Note: the PDK is modified. The flow below ran on ASAP7 with modified .lib files, in which the cells' delays, pin capacitances and power were randomly rescaled. The results are therefore not those of the original ASAP7. The other PDK files (.lef, .gds, wire RC) are unchanged.

[config.mk]
export PLATFORM = asap7
export DESIGN_NAME = piso_tx_flat
export DESIGN_NICKNAME = d
export VERILOG_FILES = /design/src/rtl/piso_pkg.sv /design/src/rtl/piso_tx_if.sv /design/src/rtl/piso_bitcnt.sv /design/src/rtl/piso_tx.sv /design/src/flat_wrapper.sv
export SDC_FILE = /design/constraint.sdc
export NUM_CORES = 1
export LEC_CHECK = 0
export BUFFER_PORTS_ARGS = -buffer_cell BUFx2_ASAP7_75t_R
export CORE_MARGIN = 2.5
export CORE_UTILIZATION = 30
export CORNER = WC
export DETAILED_ROUTE_END_ITERATION = 8
export PLACE_DENSITY_LB_ADDON = 0.12
export SLEW_MARGIN = 20
export SYNTH_ARGS = -nofsm -noshare
export SYNTH_HDL_FRONTEND = slang
export SYNTH_HIERARCHICAL = 1
export SYNTH_MINIMUM_KEEP_SIZE = 0
export SYNTH_SLANG_ARGS = --single-unit
export WC_NLDM_LIB_FILES = /design/modified/asap7sc7p5t_AO_RVT_SS_nldm_211120.lib /design/modified/asap7sc7p5t_INVBUF_RVT_SS_nldm_220122.lib /design/modified/asap7sc7p5t_OA_RVT_SS_nldm_211120.lib /design/modified/asap7sc7p5t_SIMPLE_RVT_SS_nldm_211120.lib /design/modified/asap7sc7p5t_SEQ_RVT_SS_nldm_220123.lib
[constraint.sdc]
# times in ps, capacitances in fF
create_clock -name clk -period 700 [get_ports clk]
set_input_delay 140 -clock clk [delete_from_list [all_inputs] [get_ports clk]]
set_output_delay 140 -clock clk [all_outputs]
set_load 3 [all_outputs]
[src/rtl/piso_pkg.sv]
// Shared types and defaults for the parallel-in/serial-out transmitter.
package piso_pkg;

  typedef enum logic {
    IDLE  = 1'b0,
    SHIFT = 1'b1
  } state_t;

  localparam int DEFAULT_WIDTH = 8;

endpackage

[src/rtl/piso_tx_if.sv]
// Parallel word input handshake plus serial output stream of piso_tx.
interface piso_tx_if
  import piso_pkg::*;
#(
  parameter int WIDTH = DEFAULT_WIDTH
);

  logic [WIDTH-1:0] din;
  logic             din_valid;
  logic             din_ready;
  logic             so;
  logic             so_valid;
  logic             so_last;
  logic             busy;

  modport master (
    output din, din_valid,
    input  din_ready, so, so_valid, so_last, busy
  );

  modport slave (
    input  din, din_valid,
    output din_ready, so, so_valid, so_last, busy
  );

endinterface

[src/rtl/piso_bitcnt.sv]
// Loadable down-counter with zero flag; it holds at zero instead of wrapping.
module piso_bitcnt #(
  parameter int CW = 3
) (
  input  logic          clk,
  input  logic          rst,
  input  logic          load,
  input  logic [CW-1:0] load_val,
  input  logic          dec,
  output logic          zero
);

  logic [CW-1:0] count;

  always_ff @(posedge clk) begin
    if (rst) begin
      count <= '0;
    end else if (load) begin
      count <= load_val;
    end else if (dec && (count != '0)) begin
      count <= count - 1'b1;
    end
  end

  assign zero = (count == '0);

endmodule

[src/rtl/piso_tx.sv]
// Serializes WIDTH-bit words one bit per cycle, MSB- or LSB-first, with back-to-back accept.
module piso_tx
  import piso_pkg::*;
#(
  parameter int WIDTH     = DEFAULT_WIDTH,
  parameter bit LSB_FIRST = 1'b0
) (
  input logic       clk,
  input logic       rst,
  piso_tx_if.slave  bus
);

  localparam int            CW       = $clog2(WIDTH);
  localparam logic [CW-1:0] LAST_IDX = CW'(WIDTH - 1);

  state_t           state_q, state_d;
  logic [WIDTH-1:0] sr_q;
  logic             shifting;
  logic             last_bit;
  logic             ready;
  logic             accept;
  logic             cnt_zero;
  logic             so_bit;

  always_comb begin
    shifting = (state_q == SHIFT);
    last_bit = shifting && cnt_zero;
    ready    = !shifting || last_bit;
    accept   = bus.din_valid && ready;
    so_bit   = 1'b0;
    if (shifting) begin
      so_bit = LSB_FIRST ? sr_q[0] : sr_q[WIDTH-1];
    end
  end

  always_comb begin
    state_d = state_q;
    case (state_q)
      IDLE:    if (accept) state_d = SHIFT;
      SHIFT:   if (cnt_zero && !accept) state_d = IDLE;
      default: state_d = IDLE;
    endcase
  end

  always_ff @(posedge clk) begin
    if (rst) begin
      state_q <= IDLE;
    end else begin
      state_q <= state_d;
    end
  end

  // Accept wins over shifting so a word captured on the last-bit cycle starts intact.
  always_ff @(posedge clk) begin
    if (rst) begin
      sr_q <= '0;
    end else if (accept) begin
      sr_q <= bus.din;
    end else if (shifting) begin
      sr_q <= LSB_FIRST ? (sr_q >> 1) : (sr_q << 1);
    end
  end

  piso_bitcnt #(
    .CW (CW)
  ) u_bitcnt (
    .clk      (clk),
    .rst      (rst),
    .load     (accept),
    .load_val (LAST_IDX),
    .dec      (shifting),
    .zero     (cnt_zero)
  );

  assign bus.din_ready = ready;
  assign bus.so        = so_bit;
  assign bus.so_valid  = shifting;
  assign bus.so_last   = last_bit;
  assign bus.busy      = shifting;

endmodule

[src/flat_wrapper.sv]
// flat-port wrapper written by rule: the top's interface ports become plain ports
module piso_tx_flat import piso_pkg::*;
#(
  parameter int WIDTH     = DEFAULT_WIDTH,
  parameter bit LSB_FIRST = 1'b0
)
  (clk, rst, bus_din, bus_din_valid, bus_din_ready, bus_so, bus_so_valid, bus_so_last, bus_busy);
  piso_tx_if #(.WIDTH(WIDTH)) bus_i ();
  input logic clk;
  input logic rst;
  input wire logic [$bits(bus_i.din)-1:0] bus_din;
  input wire logic [$bits(bus_i.din_valid)-1:0] bus_din_valid;
  output wire logic [$bits(bus_i.din_ready)-1:0] bus_din_ready;
  output wire logic [$bits(bus_i.so)-1:0] bus_so;
  output wire logic [$bits(bus_i.so_valid)-1:0] bus_so_valid;
  output wire logic [$bits(bus_i.so_last)-1:0] bus_so_last;
  output wire logic [$bits(bus_i.busy)-1:0] bus_busy;
  assign bus_i.din = bus_din;
  assign bus_i.din_valid = bus_din_valid;
  assign bus_din_ready = bus_i.din_ready;
  assign bus_so = bus_i.so;
  assign bus_so_valid = bus_i.so_valid;
  assign bus_so_last = bus_i.so_last;
  assign bus_busy = bus_i.busy;
  piso_tx #(.WIDTH(WIDTH), .LSB_FIRST(LSB_FIRST)) u_core (.clk(clk), .rst(rst), .bus(bus_i));
endmodule
[asap7_excerpts/config.mk]
# Some lines of asap7/config.mk
# A value set with ?= is a default, which the design's own settings replace.
export DONT_USE_CELLS          = *x1p*_ASAP7* *xp*_ASAP7*
export DONT_USE_CELLS          += SDF* ICG*
export MIN_ROUTING_LAYER       ?= M2
export MIN_CLK_ROUTING_LAYER   ?= M4
export MAX_ROUTING_LAYER       ?= M7
[asap7_excerpts/tech.lef]
# Some lines of asap7/lef/asap7_tech_1x_201209.lef
LAYER M1
  TYPE ROUTING ;
  DIRECTION VERTICAL ;
  PITCH 0.036 ;
  WIDTH 0.018 ;
END M1
LAYER M2
  TYPE ROUTING ;
  DIRECTION HORIZONTAL ;
  WIDTH 0.018 ;
  PITCH 0.045 0.036 ;
END M2
LAYER M3
  TYPE ROUTING ;
  DIRECTION VERTICAL ;
  PITCH 0.036 ;
  WIDTH 0.018 ;
END M3
LAYER M4
  TYPE ROUTING ;
  DIRECTION HORIZONTAL ;
  PITCH 0.048 ;
  WIDTH 0.024 ;
END M4
LAYER M5
  TYPE ROUTING ;
  DIRECTION VERTICAL ;
  PITCH 0.048 ;
  WIDTH 0.024 ;
END M5
LAYER M6
  TYPE ROUTING ;
  DIRECTION HORIZONTAL ;
  PITCH 0.064 ;
  WIDTH 0.032 ;
END M6
LAYER M7
  TYPE ROUTING ;
  DIRECTION VERTICAL ;
  PITCH 0.064 ;
  WIDTH 0.032 ;
  TYPE ROUTING ;
  DIRECTION VERTICAL ;
END M7
# Some lines of asap7/lef/asap7sc7p5t_28_R_1x_220121a.lef
SITE asap7sc7p5t
  CLASS CORE ;
  SIZE 0.054 BY 0.270 ;
END asap7sc7p5t
[asap7_excerpts/setRC.tcl]
# Some lines of asap7/setRC.tcl
# kohm/um and fF/um, for estimates until the routed wires are extracted.
set_layer_rc -layer M2 -resistance 4.62311E-02 -capacitance 1.84542E-01
set_layer_rc -layer M3 -resistance 3.63251E-02 -capacitance 1.53955E-01
set_layer_rc -layer M4 -resistance 2.03083E-02 -capacitance 1.89434E-01
set_layer_rc -layer M5 -resistance 1.93005E-02 -capacitance 1.71593E-01
set_layer_rc -layer M6 -resistance 1.18619E-02 -capacitance 1.76146E-01
set_layer_rc -layer M7 -resistance 1.25311E-02 -capacitance 1.47030E-01
set_wire_rc -signal -resistance 3.23151E-02 -capacitance 1.73323E-01
set_wire_rc -clock -resistance 5.13971E-02 -capacitance 1.44549E-01
[asap7_excerpts/modified/cells.lib]
/* modified .lib (not the original values) */
/* An excerpt, not the whole library; the values are the modified ones that the flow read. Cells:
   for some kinds of gate, the type with the most total area after synthesis of the first run. It
   also covers part of the worst setup path after layout of the first run. Delay tables are given
   for some arcs of that path, cut to the rows and columns near its slews and loads. The other
   tables are samples, cut to their first index points. All files have the units and conditions of
   the first. Everything else is left out. */
/* /design/modified/asap7sc7p5t_AO_RVT_SS_nldm_211120.lib (modified) */
library (asap7sc7p5t_AO_RVT_SS_nldm_211120) {
  delay_model : table_lookup;
  capacitive_load_unit (1,ff);
  leakage_power_unit : "1pW";
  time_unit : "1ps";
  voltage_unit : "1V";
  input_threshold_pct_fall : 50;
  input_threshold_pct_rise : 50;
  nom_voltage : 0.63;
  output_threshold_pct_fall : 50;
  output_threshold_pct_rise : 50;
  slew_lower_threshold_pct_fall : 10;
  slew_lower_threshold_pct_rise : 10;
  slew_upper_threshold_pct_fall : 90;
  slew_upper_threshold_pct_rise : 90;
  lu_table_template (delay_template_7x7_x1) {
    variable_1 : input_net_transition;
    variable_2 : total_output_net_capacitance;
  }
  power_lut_template (power_template_7x7_x1) {
    variable_1 : input_transition_time;
    variable_2 : total_output_net_capacitance;
  }
  cell (AO221x1_ASAP7_75t_R) {
    area : 0.1458;
    leakage_power () {
      value : 2033.97;
    }
    pin (Y) {
      direction : output;
      function : "(A1 * A2) + (B1 * B2) + (C)";
      max_capacitance : 46.08;
      timing () {
        related_pin : "A1";
        timing_sense : positive_unate;
        timing_type : combinational;
        cell_rise (delay_template_7x7_x1) {
          index_1 ("5, 10");
          index_2 ("0.72, 1.44, 2.88");
          values ( \
            "39.7728, 46.0107, 56.8756", \
            "41.3281, 47.5798, 58.4539" \
          );
        }
      }
      internal_power () {
        related_pin : "C";
        when : "(!A1 * !A2 * !B1 * !B2)";
        rise_power (power_template_7x7_x1) {
          index_1 ("5, 10");
          index_2 ("0.72, 1.44, 2.88");
          values ( \
            "0.0900417, 0.0931485, 0.095933", \
            "0.0886118, 0.0917959, 0.0946851" \
          );
        }
      }
    }
    pin (A1) {
      direction : input;
      capacitance : 0.402183;
      rise_capacitance : 0.399573;
      fall_capacitance : 0.402183;
    }
    pin (A2) {
      direction : input;
      capacitance : 0.372295;
      rise_capacitance : 0.371458;
      fall_capacitance : 0.372295;
    }
    pin (B1) {
      direction : input;
      capacitance : 0.444964;
      rise_capacitance : 0.444861;
      fall_capacitance : 0.444964;
    }
    pin (B2) {
      direction : input;
      capacitance : 0.414976;
      rise_capacitance : 0.414976;
      fall_capacitance : 0.411212;
    }
    pin (C) {
      direction : input;
      capacitance : 0.412063;
      rise_capacitance : 0.408209;
      fall_capacitance : 0.412063;
    }
  }
}
/* /design/modified/asap7sc7p5t_INVBUF_RVT_SS_nldm_220122.lib (modified) */
library (asap7sc7p5t_INVBUF_RVT_SS_nldm_211120) {
  lu_table_template (delay_template_7x7_x1) {
    variable_1 : input_net_transition;
    variable_2 : total_output_net_capacitance;
  }
  cell (BUFx2_ASAP7_75t_R) {
    area : 0.0729;
    pin (Y) {
      direction : output;
      function : "A";
      max_capacitance : 92.16;
      timing () {
        related_pin : "A";
        timing_sense : positive_unate;
        timing_type : combinational;
        cell_fall (delay_template_7x7_x1) {
          index_1 ("20, 40");
          index_2 ("1.44, 2.88, 5.76, 11.52");
          values ( \
            "42.1868, 48.137, 58.2492, 76.8118", \
            "51.1862, 57.1462, 67.2183, 85.5884" \
          );
        }
      }
    }
    pin (A) {
      direction : input;
      capacitance : 0.51663;
      rise_capacitance : 0.51663;
      fall_capacitance : 0.516502;
    }
  }
  cell (BUFx6f_ASAP7_75t_R) {
    area : 0.1458;
    leakage_power () {
      value : 10636.5;
    }
    pin (Y) {
      direction : output;
      function : "A";
      max_capacitance : 184.32;
    }
    pin (A) {
      direction : input;
      capacitance : 1.14162;
      rise_capacitance : 1.14162;
      fall_capacitance : 1.14038;
    }
  }
  cell (INVx1_ASAP7_75t_R) {
    area : 0.04374;
    leakage_power () {
      value : 1803.25;
    }
    pin (Y) {
      direction : output;
      function : "!A";
      max_capacitance : 46.08;
      timing () {
        related_pin : "A";
        timing_sense : negative_unate;
        timing_type : combinational;
        cell_rise (delay_template_7x7_x1) {
          index_1 ("5, 10");
          index_2 ("0.72, 1.44, 2.88");
          values ( \
            "10.1348, 14.9158, 24.3563", \
            "11.9396, 16.7536, 26.2049" \
          );
        }
      }
    }
    pin (A) {
      direction : input;
      capacitance : 0.44565;
      rise_capacitance : 0.44565;
      fall_capacitance : 0.445146;
    }
  }
}
/* /design/modified/asap7sc7p5t_OA_RVT_SS_nldm_211120.lib (modified) */
library (asap7sc7p5t_OA_RVT_SS_nldm_211120) {
  lu_table_template (delay_template_7x7_x1) {
    variable_1 : input_net_transition;
    variable_2 : total_output_net_capacitance;
  }
  power_lut_template (power_template_7x7_x1) {
    variable_1 : input_transition_time;
    variable_2 : total_output_net_capacitance;
  }
  cell (OA211x2_ASAP7_75t_R) {
    area : 0.11664;
    leakage_power () {
      value : 3771.13;
    }
    pin (Y) {
      direction : output;
      function : "(A1 * B * C) + (A2 * B * C)";
      max_capacitance : 92.16;
      timing () {
        related_pin : "A1";
        timing_sense : positive_unate;
        timing_type : combinational;
        cell_rise (delay_template_7x7_x1) {
          index_1 ("5, 10, 20");
          index_2 ("1.44, 2.88");
          values ( \
            "62.8043, 73.6349", \
            "65.1075, 75.9116", \
            "70.0233, 80.8589" \
          );
        }
      }
      internal_power () {
        related_pin : "C";
        when : "(!A1 * A2 * B)";
        rise_power (power_template_7x7_x1) {
          index_1 ("5, 10, 20");
          index_2 ("1.44, 2.88");
          values ( \
            "0.119689, 0.122826", \
            "0.119127, 0.122272", \
            "0.118136, 0.121531" \
          );
        }
      }
    }
    pin (A1) {
      direction : input;
      capacitance : 0.493245;
      rise_capacitance : 0.490559;
      fall_capacitance : 0.493245;
    }
    pin (A2) {
      direction : input;
      capacitance : 0.524729;
      rise_capacitance : 0.524729;
      fall_capacitance : 0.524239;
    }
    pin (B) {
      direction : input;
      capacitance : 0.397787;
      rise_capacitance : 0.397787;
      fall_capacitance : 0.392329;
    }
    pin (C) {
      direction : input;
      capacitance : 0.40892;
      rise_capacitance : 0.40892;
      fall_capacitance : 0.401413;
    }
  }
}
/* /design/modified/asap7sc7p5t_SIMPLE_RVT_SS_nldm_211120.lib (modified) */
library (asap7sc7p5t_SIMPLE_RVT_SS_nldm_211120) {
  lu_table_template (delay_template_7x7_x1) {
    variable_1 : input_net_transition;
    variable_2 : total_output_net_capacitance;
  }
  cell (AND3x4_ASAP7_75t_R) {
    area : 0.20412;
    leakage_power () {
      value : 11437.4;
    }
    pin (Y) {
      direction : output;
      function : "(A * B * C)";
      max_capacitance : 184.32;
      timing () {
        related_pin : "C";
        timing_sense : positive_unate;
        timing_type : combinational;
        cell_fall (delay_template_7x7_x1) {
          index_1 ("80, 160");
          index_2 ("5.76, 11.52, 23.04");
          values ( \
            "122.421, 137.064, 162.459", \
            "159.444, 175.146, 201.115" \
          );
        }
      }
    }
    pin (A) {
      direction : input;
      capacitance : 0.892465;
      rise_capacitance : 0.892018;
      fall_capacitance : 0.892465;
    }
    pin (B) {
      direction : input;
      capacitance : 0.852134;
      rise_capacitance : 0.852134;
      fall_capacitance : 0.820556;
    }
    pin (C) {
      direction : input;
      capacitance : 0.882721;
      rise_capacitance : 0.882721;
      fall_capacitance : 0.849161;
    }
  }
  cell (NAND2x1_ASAP7_75t_R) {
    area : 0.08748;
    leakage_power () {
      value : 2763.93;
    }
    pin (Y) {
      direction : output;
      function : "(!A) + (!B)";
      max_capacitance : 46.08;
      timing () {
        related_pin : "A";
        timing_sense : negative_unate;
        timing_type : combinational;
        cell_rise (delay_template_7x7_x1) {
          index_1 ("5, 10, 20");
          index_2 ("0.72, 1.44, 2.88");
          values ( \
            "18.7193, 24.6549, 36.2761", \
            "20.7755, 26.7621, 38.4314", \
            "25.1995, 31.1498, 42.8196" \
          );
        }
      }
    }
    pin (A) {
      direction : input;
      capacitance : 0.860156;
      rise_capacitance : 0.860156;
      fall_capacitance : 0.829951;
    }
    pin (B) {
      direction : input;
      capacitance : 0.859733;
      rise_capacitance : 0.859647;
      fall_capacitance : 0.859733;
    }
  }
  cell (NOR2x1_ASAP7_75t_R) {
    area : 0.08748;
    leakage_power () {
      value : 1771.81;
    }
    pin (Y) {
      direction : output;
      function : "(!A * !B)";
      max_capacitance : 46.08;
      timing () {
        related_pin : "A";
        timing_sense : negative_unate;
        timing_type : combinational;
        cell_rise (delay_template_7x7_x1) {
          index_1 ("5, 10, 20");
          index_2 ("0.72, 1.44, 2.88");
          values ( \
            "15.0603, 20.0824, 30.017", \
            "16.8229, 21.8823, 31.8577", \
            "19.8744, 24.9715, 35.0077" \
          );
        }
      }
    }
    pin (A) {
      direction : input;
      capacitance : 0.723958;
      rise_capacitance : 0.703081;
      fall_capacitance : 0.723958;
    }
    pin (B) {
      direction : input;
      capacitance : 0.735854;
      rise_capacitance : 0.735854;
      fall_capacitance : 0.734527;
    }
  }
  cell (OR2x2_ASAP7_75t_R) {
    area : 0.08748;
    pin (Y) {
      direction : output;
      function : "(A) + (B)";
      max_capacitance : 92.16;
      timing () {
        related_pin : "B";
        timing_sense : positive_unate;
        timing_type : combinational;
        cell_fall (delay_template_7x7_x1) {
          index_1 ("20, 40, 80, 160");
          index_2 ("1.44, 2.88, 5.76");
          values ( \
            "58.1923, 66.0438, 78.9609", \
            "67.5543, 75.3436, 88.1924", \
            "82.3971, 90.535, 103.805", \
            "102.015, 110.612, 124.302" \
          );
        }
      }
    }
    pin (A) {
      direction : input;
      capacitance : 0.354776;
      rise_capacitance : 0.348482;
      fall_capacitance : 0.354776;
    }
    pin (B) {
      direction : input;
      capacitance : 0.365116;
      rise_capacitance : 0.365116;
      fall_capacitance : 0.364361;
    }
  }
  cell (OR2x4_ASAP7_75t_R) {
    area : 0.11664;
    leakage_power () {
      value : 8317.22;
    }
    pin (Y) {
      direction : output;
      function : "(A) + (B)";
      max_capacitance : 184.32;
    }
    pin (A) {
      direction : input;
      capacitance : 0.35322;
      rise_capacitance : 0.347363;
      fall_capacitance : 0.35322;
    }
    pin (B) {
      direction : input;
      capacitance : 0.364747;
      rise_capacitance : 0.364747;
      fall_capacitance : 0.364235;
    }
  }
  cell (TIEHIx1_ASAP7_75t_R) {
    area : 0.04374;
    leakage_power () {
      value : 1.89591;
    }
    pin (H) {
      direction : output;
      function : "1";
    }
  }
}
/* /design/modified/asap7sc7p5t_SEQ_RVT_SS_nldm_220123.lib (modified) */
library (asap7sc7p5t_SEQ_RVT_SS_nldm_220123) {
  lu_table_template (delay_template_7x7) {
    variable_1 : input_net_transition;
    variable_2 : total_output_net_capacitance;
  }
  power_lut_template (passive_power_template_7x1) {
    variable_1 : input_transition_time;
  }
  cell (DFFHQNx1_ASAP7_75t_R) {
    area : 0.2916;
    leakage_power () {
      value : 7555.78;
    }
    pin (QN) {
      direction : output;
      function : "IQN";
      max_capacitance : 46.08;
      timing () {
        related_pin : "CLK";
        timing_sense : non_unate;
        timing_type : rising_edge;
        cell_fall (delay_template_7x7) {
          index_1 ("20, 40, 80, 160");
          index_2 ("0.72, 1.44, 2.88");
          values ( \
            "115.281, 128.152, 148.429", \
            "125.87, 138.735, 159.016", \
            "142.361, 155.212, 175.485", \
            "165.421, 178.281, 198.609" \
          );
        }
      }
    }
    pin (CLK) {
      direction : input;
      capacitance : 0.437705;
      rise_capacitance : 0.437636;
      fall_capacitance : 0.437705;
      internal_power () {
        when : "(!D * !QN)";
        fall_power (passive_power_template_7x1) {
          index_1 ("5, 10, 20");
          values ( \
            "0.424224, 0.422247, 0.418396" \
          );
        }
      }
    }
    pin (D) {
      direction : input;
      capacitance : 0.514231;
      rise_capacitance : 0.514231;
      fall_capacitance : 0.508284;
    }
    ff (IQN,IQNN) {
      clocked_on : "CLK";
      next_state : "!D";
    }
  }
}
The following results are with the modified .lib, not the original.
# The excerpt's cells in the synthesized netlist of the first run

Instances and area:

| cell                         | count | area of all instances (sq um) |
|---|---|---|
| DFFHQNx1                     | 12    | 3.499 |
| OA211x2                      | 16    | 1.866 |
| AO221x1                      | 8     | 1.166 |
| INVx1                        | 16    | 0.700 |
| BUFx6f                       | 3     | 0.437 |
| NAND2x1                      | 3     | 0.262 |
| BUFx2                        | 3     | 0.219 |
| AND3x4                       | 1     | 0.204 |
| OR2x4                        | 1     | 0.117 |
| NOR2x1                       | 1     | 0.087 |
| OR2x2                        | 1     | 0.087 |
| TIEHIx1                      | 1     | 0.044 |
| types not in the excerpt (8) | 10    | 1.050 |
| all cells                    | 76    | 9.739 |

# Worst setup path after layout of the first run, arc by arc

With extracted wires. A load is pins plus wire; the timer also models wire resistance, so a delay can differ from the table's value at that load.

Path kind: register to output
Clock arrival at the launching flip-flop: 79.5 ps

Arc by arc:

| cell     | arc       | edge in and out | wire delay to the input (ps) | input slew (ps) | fanout | load (fF) | cell delay (ps) |
|---|---|---|---|---|---|---|---|
| DFFHQNx1 | CLK -> QN | rise -> fall    | 0.0                          | 45.6            | 4      | 2.82      | 160.4 |
| AND3x4   | C -> Y    | fall -> fall    | 0.2                          | 84.6            | 11     | 7.15      | 127.8 |
| OR2x2    | B -> Y    | fall -> fall    | 0.5                          | 51.3            | 2      | 1.56      | 72.3 |
| BUFx2    | A -> Y    | fall -> fall    | 0.1                          | 32.4            | 1      | 3.28      | 55.0 |

Data arrival time: 496.2 ps
Required time: 560.0 ps
Setup slack: 63.8 ps

The following results are with the modified .lib, not the original.
==> results of run 1 <==
==> stage by stage <==
stage / std cells / setup WS [ps] / hold WS, ps
finish: 132 / 63.79 / 74.81
global placement: 128 / 135.0 / 164.8
detailed placement: 128 / 129.3 / 162.8
global route: 132 / 48.73 / 71.74
CTS: 132 / 61.80 / 74.36
floorplan: 78 / 148.6 / 123.7
==> report_power, final <==
part,total [mW],internal (mW),switching (mW)
clock,0.00854,0.00326,0.00527
sequential,0.0174,0.0165,0.000813
combinational,0.0100,0.00514,0.00472
total,0.0360,0.0249,0.0108
==> flip-flops by register name, indices dropped and copies added, names as in the netlist <==
register,count
u_core/bus.busy,1
u_core/sr_q,8
u_core/u_bitcnt/count,3
==> kinds of logic (layout without fill, tap and decap cells) <==
logic type,count (synthesis),after routing,share of synthesized area (%)
other cells,1,3,0.4491
buf+inv,23,37,14.52
compound gates,29,29,37.72
flops,12,12,35.93
simple gates,11,11,11.38
==> cell type report <==
type                    instances  area, µm²  share of cell area [%]
inverters                      17     0.7582                   6.436
well taps                      40      1.166                   9.901
multi-input cells              40      4.782                   40.59
flip-flops and latches         12      3.499                   29.70
clock inverters                 1    0.05832                  0.4951
repair buffers                 16      1.166                   9.901
clock buffers                   3     0.2187                   1.856
tie cells                       3     0.1312                   1.114
==> metal layers <==
layer  global-route usage (%)  wire length [µm]  part of all wire, %
M2                      4.589                79                   39
M6                          0                 0                    0
M3                      3.384                85                   42
M7                          0                 0                    0
M5                     0.9383                14                  6.9
M4                      1.892                24                   12
==> cell usage in the layout, fill, tap and decap left out <==
master	netlist	routed
AND3x1	1	1
AO221x1	8	8
OR2x2	1	1
OR2x4	1	1
OA211x2	16	16
AND2x2	2	2
NOR2x1	1	1
NAND2x1	3	3
AOI21x1	2	2
OR3x1	1	1
TIEHIx1	1	3
AOI211x1	1	1
INVx1	16	16
BUFx2	3	19
INVx2	1	2
AND3x4	1	1
OAI21x1	1	1
DFFHQNx1	12	12
AO32x1	1	1
==> how the worst max path moves through the flow <==
stage,start,end,slack (ps)
after floorplan,u_core/u_bitcnt/count[0],u_core/u_bitcnt/count[1],149
after global placement,u_core/u_bitcnt/count[0],u_core/u_bitcnt/count[1],135
final,u_core/u_bitcnt/count[0],bus_din_ready,64
after CTS,u_core/u_bitcnt/count[0],bus_din_ready,62
after global routing,u_core/u_bitcnt/count[0],bus_din_ready,49
after detailed placement,u_core/u_bitcnt/count[0],u_core/u_bitcnt/count[1],129
==> results by group, run 1 <==
Power
  • Total power: 0.03598 mW
  • Pwr/cell area: 3055 mW/mm²
  • Worst VDD drop: 1139 µV
  • Pleak: 240.0 nW

Critical path
  • CP Launch Type: register
  • Crit path cell chain: AND3x4 -> OR2x2 -> BUFx2
  • R2R Path Start: u_core/u_bitcnt/count[0]
  • Reg2reg path depth: 5
  • Reg2Reg Setup Slack: 116 ps
  • Crit. End Element: primary output
  • CP max-delay cell: DFFHQNx1
  • Critical path depth in cells: 3
  • Worst stage delay on the critical path: 160 ps
  • Worst Path Max Fanout: 11
  • Worst Setup Path Type: register to primary output
  • Worst Path Buf+Inv: 1
  • CP arrival: 496 ps
  • Critical path required time: 560 ps
  • Crit-path leading delay family: simple AND/OR/NAND/NOR gates
  • FF-to-FF End: u_core/u_bitcnt/count[1]

Synth
  • Synthesis-stage register bit count: 12
  • Synth unique cells: 20
  • Synthesized instance count: 76
  • Post-synth top area cell: DFFHQNx1
  • Top cell type's share of synthesized area: 35.93%
  • Syn Area/Cell: 0.1281 µm²
  • Top cells by area, synth: DFFHQNx1 (36%), OA211x2 (19%), AO221x1 (12%), INVx1 (7.2%), BUFx6f (4.5%)
  • Mapped cell area: 9.739 µm²
  • Ys async rst share: 0%
  • Yosys warns: 34
  • Post-synth top cells: INVx1 (16), OA211x2 (16), DFFHQNx1 (12)
  • Ys flop type: DFFHQNx1
  • Register area share after synthesis: 35.93%

Clock tree
  • CTS root buf: BUFx2
  • Clk slew on worst S/H paths: 46 ps
  • Clock Sink Count: 12
  • Worst-skew pair later-pin latency: 79 ps
  • Post-CTS sizing: 0
  • CTS tree: done
  • H-Tree Depth: 1
  • Post-CTS Setup Bufs: 0
  • Hold-fix buffers, CTS: 0
  • Number of CTS-inserted buffers: 3
  • Max Root-Sink Buffers: 2

STA
  • # setup viols final: 0
  • Fin crit period: 636.2 ps
  • Slew HR: 44.53%
  • Max Slew Vio Count: 0
  • FMAX: 1572 MHz
  • Fin crit share: 90.89%
  • Setup TNS Final: 0 ps
  • Clock Skew: 5.928 ps
  • Worst-Margin Slew: 177.5 ps
  • Final Hold Viols: 0
  • Unrepaired setup endpoints after global routing: no

Global routing
  • Number of global-route vias before repair: 642
  • Largest net degree at the start of global routing: 12
  • Total track usage: 2.168%
  • First-pass GRT wire length: 308 µm
  • Overflow after GRT: 0

Worst hold path
  • Hold Crit Depth: 2
  • Min-delay src: rst
  • HP Class: input pin to register
  • Hold endpoint: u_core/bus.busy

Placement
  • # port buffers: 15
  • Placed cell area: 11.50 µm²
  • DP HPWL: 160.1 µm
  • Gpl congestion: 0.4424

Layout
  • Fin area: 11.78 µm²
  • # diodes: 0
  • Layout Utilization: 38.85%
  • Nets: 104
  • Area grow syn2layout: 20.96%
  • Share of cells above drive strength 1: 45.65%
  • FILL cells: 156

Die
  • Core area: 30.33 µm²
  • I/O pins: 16
  • # rows: 20
  • Die Area: 114.4 µm²
  • Starting density of the core: 32.11%
  • Die Span Y: 10.70 µm
  • Die X: 10.70 µm

Detailed routing
  • Antenna-violating nets left: 0
  • Via/cell ratio: 5.417
  • Post-Route WL: 204 µm
  • DRC: 0
  • Initial DRC count: 29
  • Vias: 715
  • WL/cell: 1.545 µm
  • DR pass1 iterations: 4

Run status
  • Status: completed

Run
  • Max_cap viols: 0
Note: power is estimated with default switching activity, not from simulation.
==> run 2, diff against run 1 <==
CORE_MARGIN = 1   (was 2.5)
The following results are with the modified .lib, not the original.
==> results by group, run 2 (synthesis gave the netlist of run 1 again) <==
Global routing
  • Grt M4 use: 2.827%
  • Total track usage: 4.000%
  • Number of global-route vias before repair: 708
  • First-pass GRT wire length: 294 µm
  • M3 usage: 6.656%
  • Largest net degree at the start of global routing: 18
  • Routing usage on M2: 8.701%
  • Overflow after GRT: 0
  • Gr busiest metal: M2

Die
  • Die X: 7.697 µm
  • Die Span Y: 7.697 µm
  • # rows: 20
  • Core area: 30.62 µm²
  • I/O pins: 16
  • Die Area: 59.24 µm²
  • Starting density of the core: 31.81%

Placement
  • Gpl congestion: 0.4693
  • DP HPWL: 132.7 µm
  • # port buffers: 15

Run
  • Max_cap viols: 0

Layout
  • FILL cells: 158
  • Nets: 104
  • Share of cells above drive strength 1: 45.65%
  • Largest Register: u_core/sr_q
  • Largest register FFs: 8
  • Area occupied by multi-input gates: 4.782 µm²
  • # diodes: 0
  • Commonest non-fill, non-tap cells in the layout: BUFx2 (19), INVx1 (16), OA211x2 (16), DFFHQNx1 (12), AO221x1 (8)
  • Most common library cell in the layout ignoring fill and taps: BUFx2
  • Area grow syn2layout: 20.96%
  • Total area of sequential cells: 3.499 µm²

STA
  • Worst-Margin Slew: 155.0 ps
  • FMAX: 1566 MHz
  • # setup viols final: 0
  • Fin crit period: 638.7 ps
  • Final Hold Viols: 0
  • Unrepaired setup endpoints after global routing: no
  • Max Slew Vio Count: 0
  • Fin crit share: 91.25%
  • Hold_ws: 71.94 ps
  • Clock Skew: 6.777 ps
  • Setup TNS Final: 0 ps
  • Slew HR: 51.56%

Critical path
  • CP Launch Type: register
  • CP endpoint: bus_din_ready
  • Critical path required time: 560 ps
  • Worst Setup Path Type: register to primary output
  • Crit. Startpoint: u_core/u_bitcnt/count[0]
  • R2R Path Start: u_core/u_bitcnt/count[0]
  • Worst Path Max Fanout: 11
  • Reg2Reg Setup Slack: 116 ps
  • CP arrival: 499 ps
  • FF-to-FF End: u_core/u_bitcnt/count[1]
  • Crit. End Element: primary output
  • Reg2reg path depth: 5

Detailed routing
  • WL/cell: 1.371 µm
  • Initial DRC count: 37
  • Post-Route WL: 181 µm
  • DR pass1 iterations: 2
  • Antenna-violating nets left: 0
  • DRC: 0
  • Vias: 716
  • Via/cell ratio: 5.424

Clock tree
  • Hold-fix buffers, CTS: 0
  • CTS tree: done
  • Number of CTS-inserted buffers: 3
  • Max Root-Sink Buffers: 2
  • Post-CTS sizing: 0
  • Post-CTS Setup Bufs: 0
  • CTS root buf: BUFx2
  • H-Tree Depth: 1
  • Clock Sink Count: 12
  • Worst-skew pair later-pin latency: 80 ps
  • Clk slew on worst S/H paths: 46 ps

Power
  • Pleak: 240.0 nW
  • Worst VDD drop: 1343 µV
  • Pwr/cell area: 3054 mW/mm²

Run status
  • Status: completed

Worst hold path
  • HP Class: input pin to register
-- run 2: worst min path at each step --
stage                             start                  endpoint  cells after the start
4_1_cts                             rst           u_core/bus.busy                      2
5_1_grt                             rst           u_core/bus.busy                      2
6_report                            rst           u_core/bus.busy                      2
2_1_floorplan                       rst           u_core/bus.busy                      1
3_5_place_dp   u_core/u_bitcnt/count[2]  u_core/u_bitcnt/count[2]                      2
3_3_place_gp   u_core/u_bitcnt/count[2]  u_core/u_bitcnt/count[2]                      2
-- run 2: cell type report --
cell class                      instances  share of cell area (%)
Tap cell                               40                   9.901
Clock inverter                          1                  0.4951
Timing Repair Buffer                   16                   9.901
Sequential cell                        12                   29.70
Tie cell                                3                   1.114
Multi-Input combinational cell         40                   40.59
Clock buffer                            3                   1.856
Inverter                               17                   6.436
-- run 2: power by group --
group          switching (mW)  internal [mW]  leakage (nW)
sequential           0.000693         0.0165          80.8
combinational         0.00483        0.00512           152
clock                 0.00528        0.00326          7.12
-- run 2: worst max-delay path, stage by stage (launching register included) --
cell and delay, ps:
DFFHQNx1 161, AND3x4 129, OR2x2 73, BUFx2 54
-- run 2: stage by stage --
step	utilization [%]	power (mW)	cells	setup WS [ps]	instance area, µm²
after floorplan	-	0.02700	78	148.6	9.827
after global placement	37.57	0.02806	128	139.0	11.50
after detailed placement	37.57	0.02801	128	129.2	11.50
after CTS	38.48	0.03636	132	57.93	11.78
after global routing	38.48	0.03748	132	43.70	11.78
final	38.48	0.03598	132	61.26	11.78
-- run 2: metal layers --
metal / share of wire [%] / wire [µm]
M2: 45 / 81
M3: 43 / 77
M4: 7.2 / 13
M5: 4.4 / 8
M6: 0 / 0
M7: 0 / 0
==> run 3, diff against run 2 <==
CORE_UTILIZATION = 40   (was 30)
The following results are with the modified .lib, not the original.
==> results by group, run 3 (synthesis gave the netlist of run 1 again) <==
Run status
  • Status: completed

Placement
  • # port buffers: 15
  • Placed insts: 122
  • Gpl congestion: 0.4894
  • DP HPWL: 130.2 µm

Critical path
  • Crit. Startpoint: u_core/u_bitcnt/count[0]
  • Worst Setup Path Type: register to primary output
  • Critical path required time: 560 ps
  • Crit path cell chain: AND3x4 -> OR2x2 -> BUFx2
  • CP max-delay cell: DFFHQNx1
  • Crit-path leading delay family: simple AND/OR/NAND/NOR gates
  • CP arrival: 494 ps
  • Worst Path Max Fanout: 11
  • Reg2Reg Setup Slack: 129 ps
  • Crit. End Element: primary output
  • Worst Path Buf+Inv: 1
  • CP Launch Type: register
  • R2R Path Start: u_core/u_bitcnt/count[0]
  • Worst stage delay on the critical path: 161 ps

Global routing
  • Overflow after GRT: 0
  • First-pass GRT wire length: 286 µm
  • Largest net degree at the start of global routing: 16
  • Number of global-route vias before repair: 713
  • Total track usage: 4.614%

Detailed routing
  • DRC: 0
  • Antenna-violating nets left: 0
  • Wl on M2: 66 µm
  • M4 routed WL: 14 µm
  • DR pass1 iterations: 4
  • Routed length on M3: 75 µm
  • WL/cell: 1.317 µm
  • Via/cell ratio: 5.627
  • Vias: 709
  • Post-Route WL: 166 µm
  • Initial DRC count: 39

Layout
  • Most common library cell in the layout ignoring fill and taps: BUFx2
  • Layout Utilization: 52.03%
  • Largest register FFs: 8
  • Largest Register: u_core/sr_q
  • Final non-filler cell total: 126
  • Share of cells above drive strength 1: 45.65%
  • Area grow syn2layout: 19.17%
  • # diodes: 0
  • Commonest non-fill, non-tap cells in the layout: BUFx2 (19), INVx1 (16), OA211x2 (16), DFFHQNx1 (12), AO221x1 (8)
  • Nets: 104

Clock tree
  • Hold-fix buffers, CTS: 0
  • Clk slew on worst S/H paths: 48 ps
  • Max Root-Sink Buffers: 2
  • CTS tree: done
  • Worst-skew pair later-pin latency: 80 ps
  • Number of CTS-inserted buffers: 3
  • Clock Sink Count: 12
  • H-Tree Depth: 1
  • Post-CTS sizing: 0
  • CTS root buf: BUFx2
  • Post-CTS Setup Bufs: 0

Worst hold path
  • Min-delay src: rst
  • HP Class: input pin to register

STA
  • # setup viols final: 0
  • Fin crit period: 634.2 ps
  • Worst-Margin Slew: 161.5 ps
  • Clock Skew: 6.688 ps
  • Setup TNS Final: 0 ps
  • Slew HR: 49.53%
  • Max Slew Vio Count: 0
  • Fin crit share: 90.60%
  • FMAX: 1577 MHz
  • Unrepaired setup endpoints after global routing: no
  • Final Hold Viols: 0

Die
  • Die X: 6.934 µm
  • Starting density of the core: 43.66%
  • Die Area: 48.08 µm²
  • Core area: 22.31 µm²
  • Die Span Y: 6.934 µm
  • # rows: 17
  • I/O pins: 16

Run
  • Max_cap viols: 0

Power
  • Pwr/cell area: 3101 mW/mm²
  • Pleak: 240.0 nW
  • Worst VDD drop: 1132 µV
==> run 3: layer usage <==
layer | GRT usage (%) | up-vias | part of all wire, %
M7 | 0 | - | 0
M6 | 0 | 0 | 0
M5 | 3.065 | 0 | 6.0
M4 | 2.230 | 10 | 8.4
M3 | 7.553 | 32 | 45
M2 | 10.08 | 368 | 40
M1 | - | 299 | -
==> run 3: final timing paths <==
check / to / depth (start not counted)
worst min-delay path: u_core/u_bitcnt/count[2] / 2
worst max-delay path: bus_din_ready / 3
worst min register to register: u_core/u_bitcnt/count[2] / 2
worst max register to register: u_core/u_bitcnt/count[1] / 5
==> run 3: report_power, final <==
| group | leakage, nW | internal [mW] | switching, mW |
|---|---|---|---|
| combinational | 152 | 0.00513 | 0.00468 |
| sequential | 80.8 | 0.0165 | 0.000757 |
| clock | 7.12 | 0.00326 | 0.00537 |
| total | 240 | 0.0249 | 0.0108 |
==> run 3: per-stage QoR <==
stage	area (µm²)	power [mW]	setup WS [ps]	hold slack [ps]
after global routing	11.61	0.03725	47.74	69.94
final	11.61	0.03599	65.82	71.72
after detailed placement	11.33	0.02795	131.9	161.5
after floorplan	9.827	0.02700	148.6	123.7
after CTS	11.61	0.03615	64.11	72.74
after global placement	11.33	0.02796	139.0	164.2
==> run 3: cell type report <==
cell class	instances	area, µm²
sequential	12	3.499
tap	34	0.9914
clock buffer	3	0.2187
inverter	17	0.7582
clock inverter	1	0.05832
fill	146	10.70
timing repair buffer	16	1.166
tie	3	0.1312
multi-input combinational	40	4.782
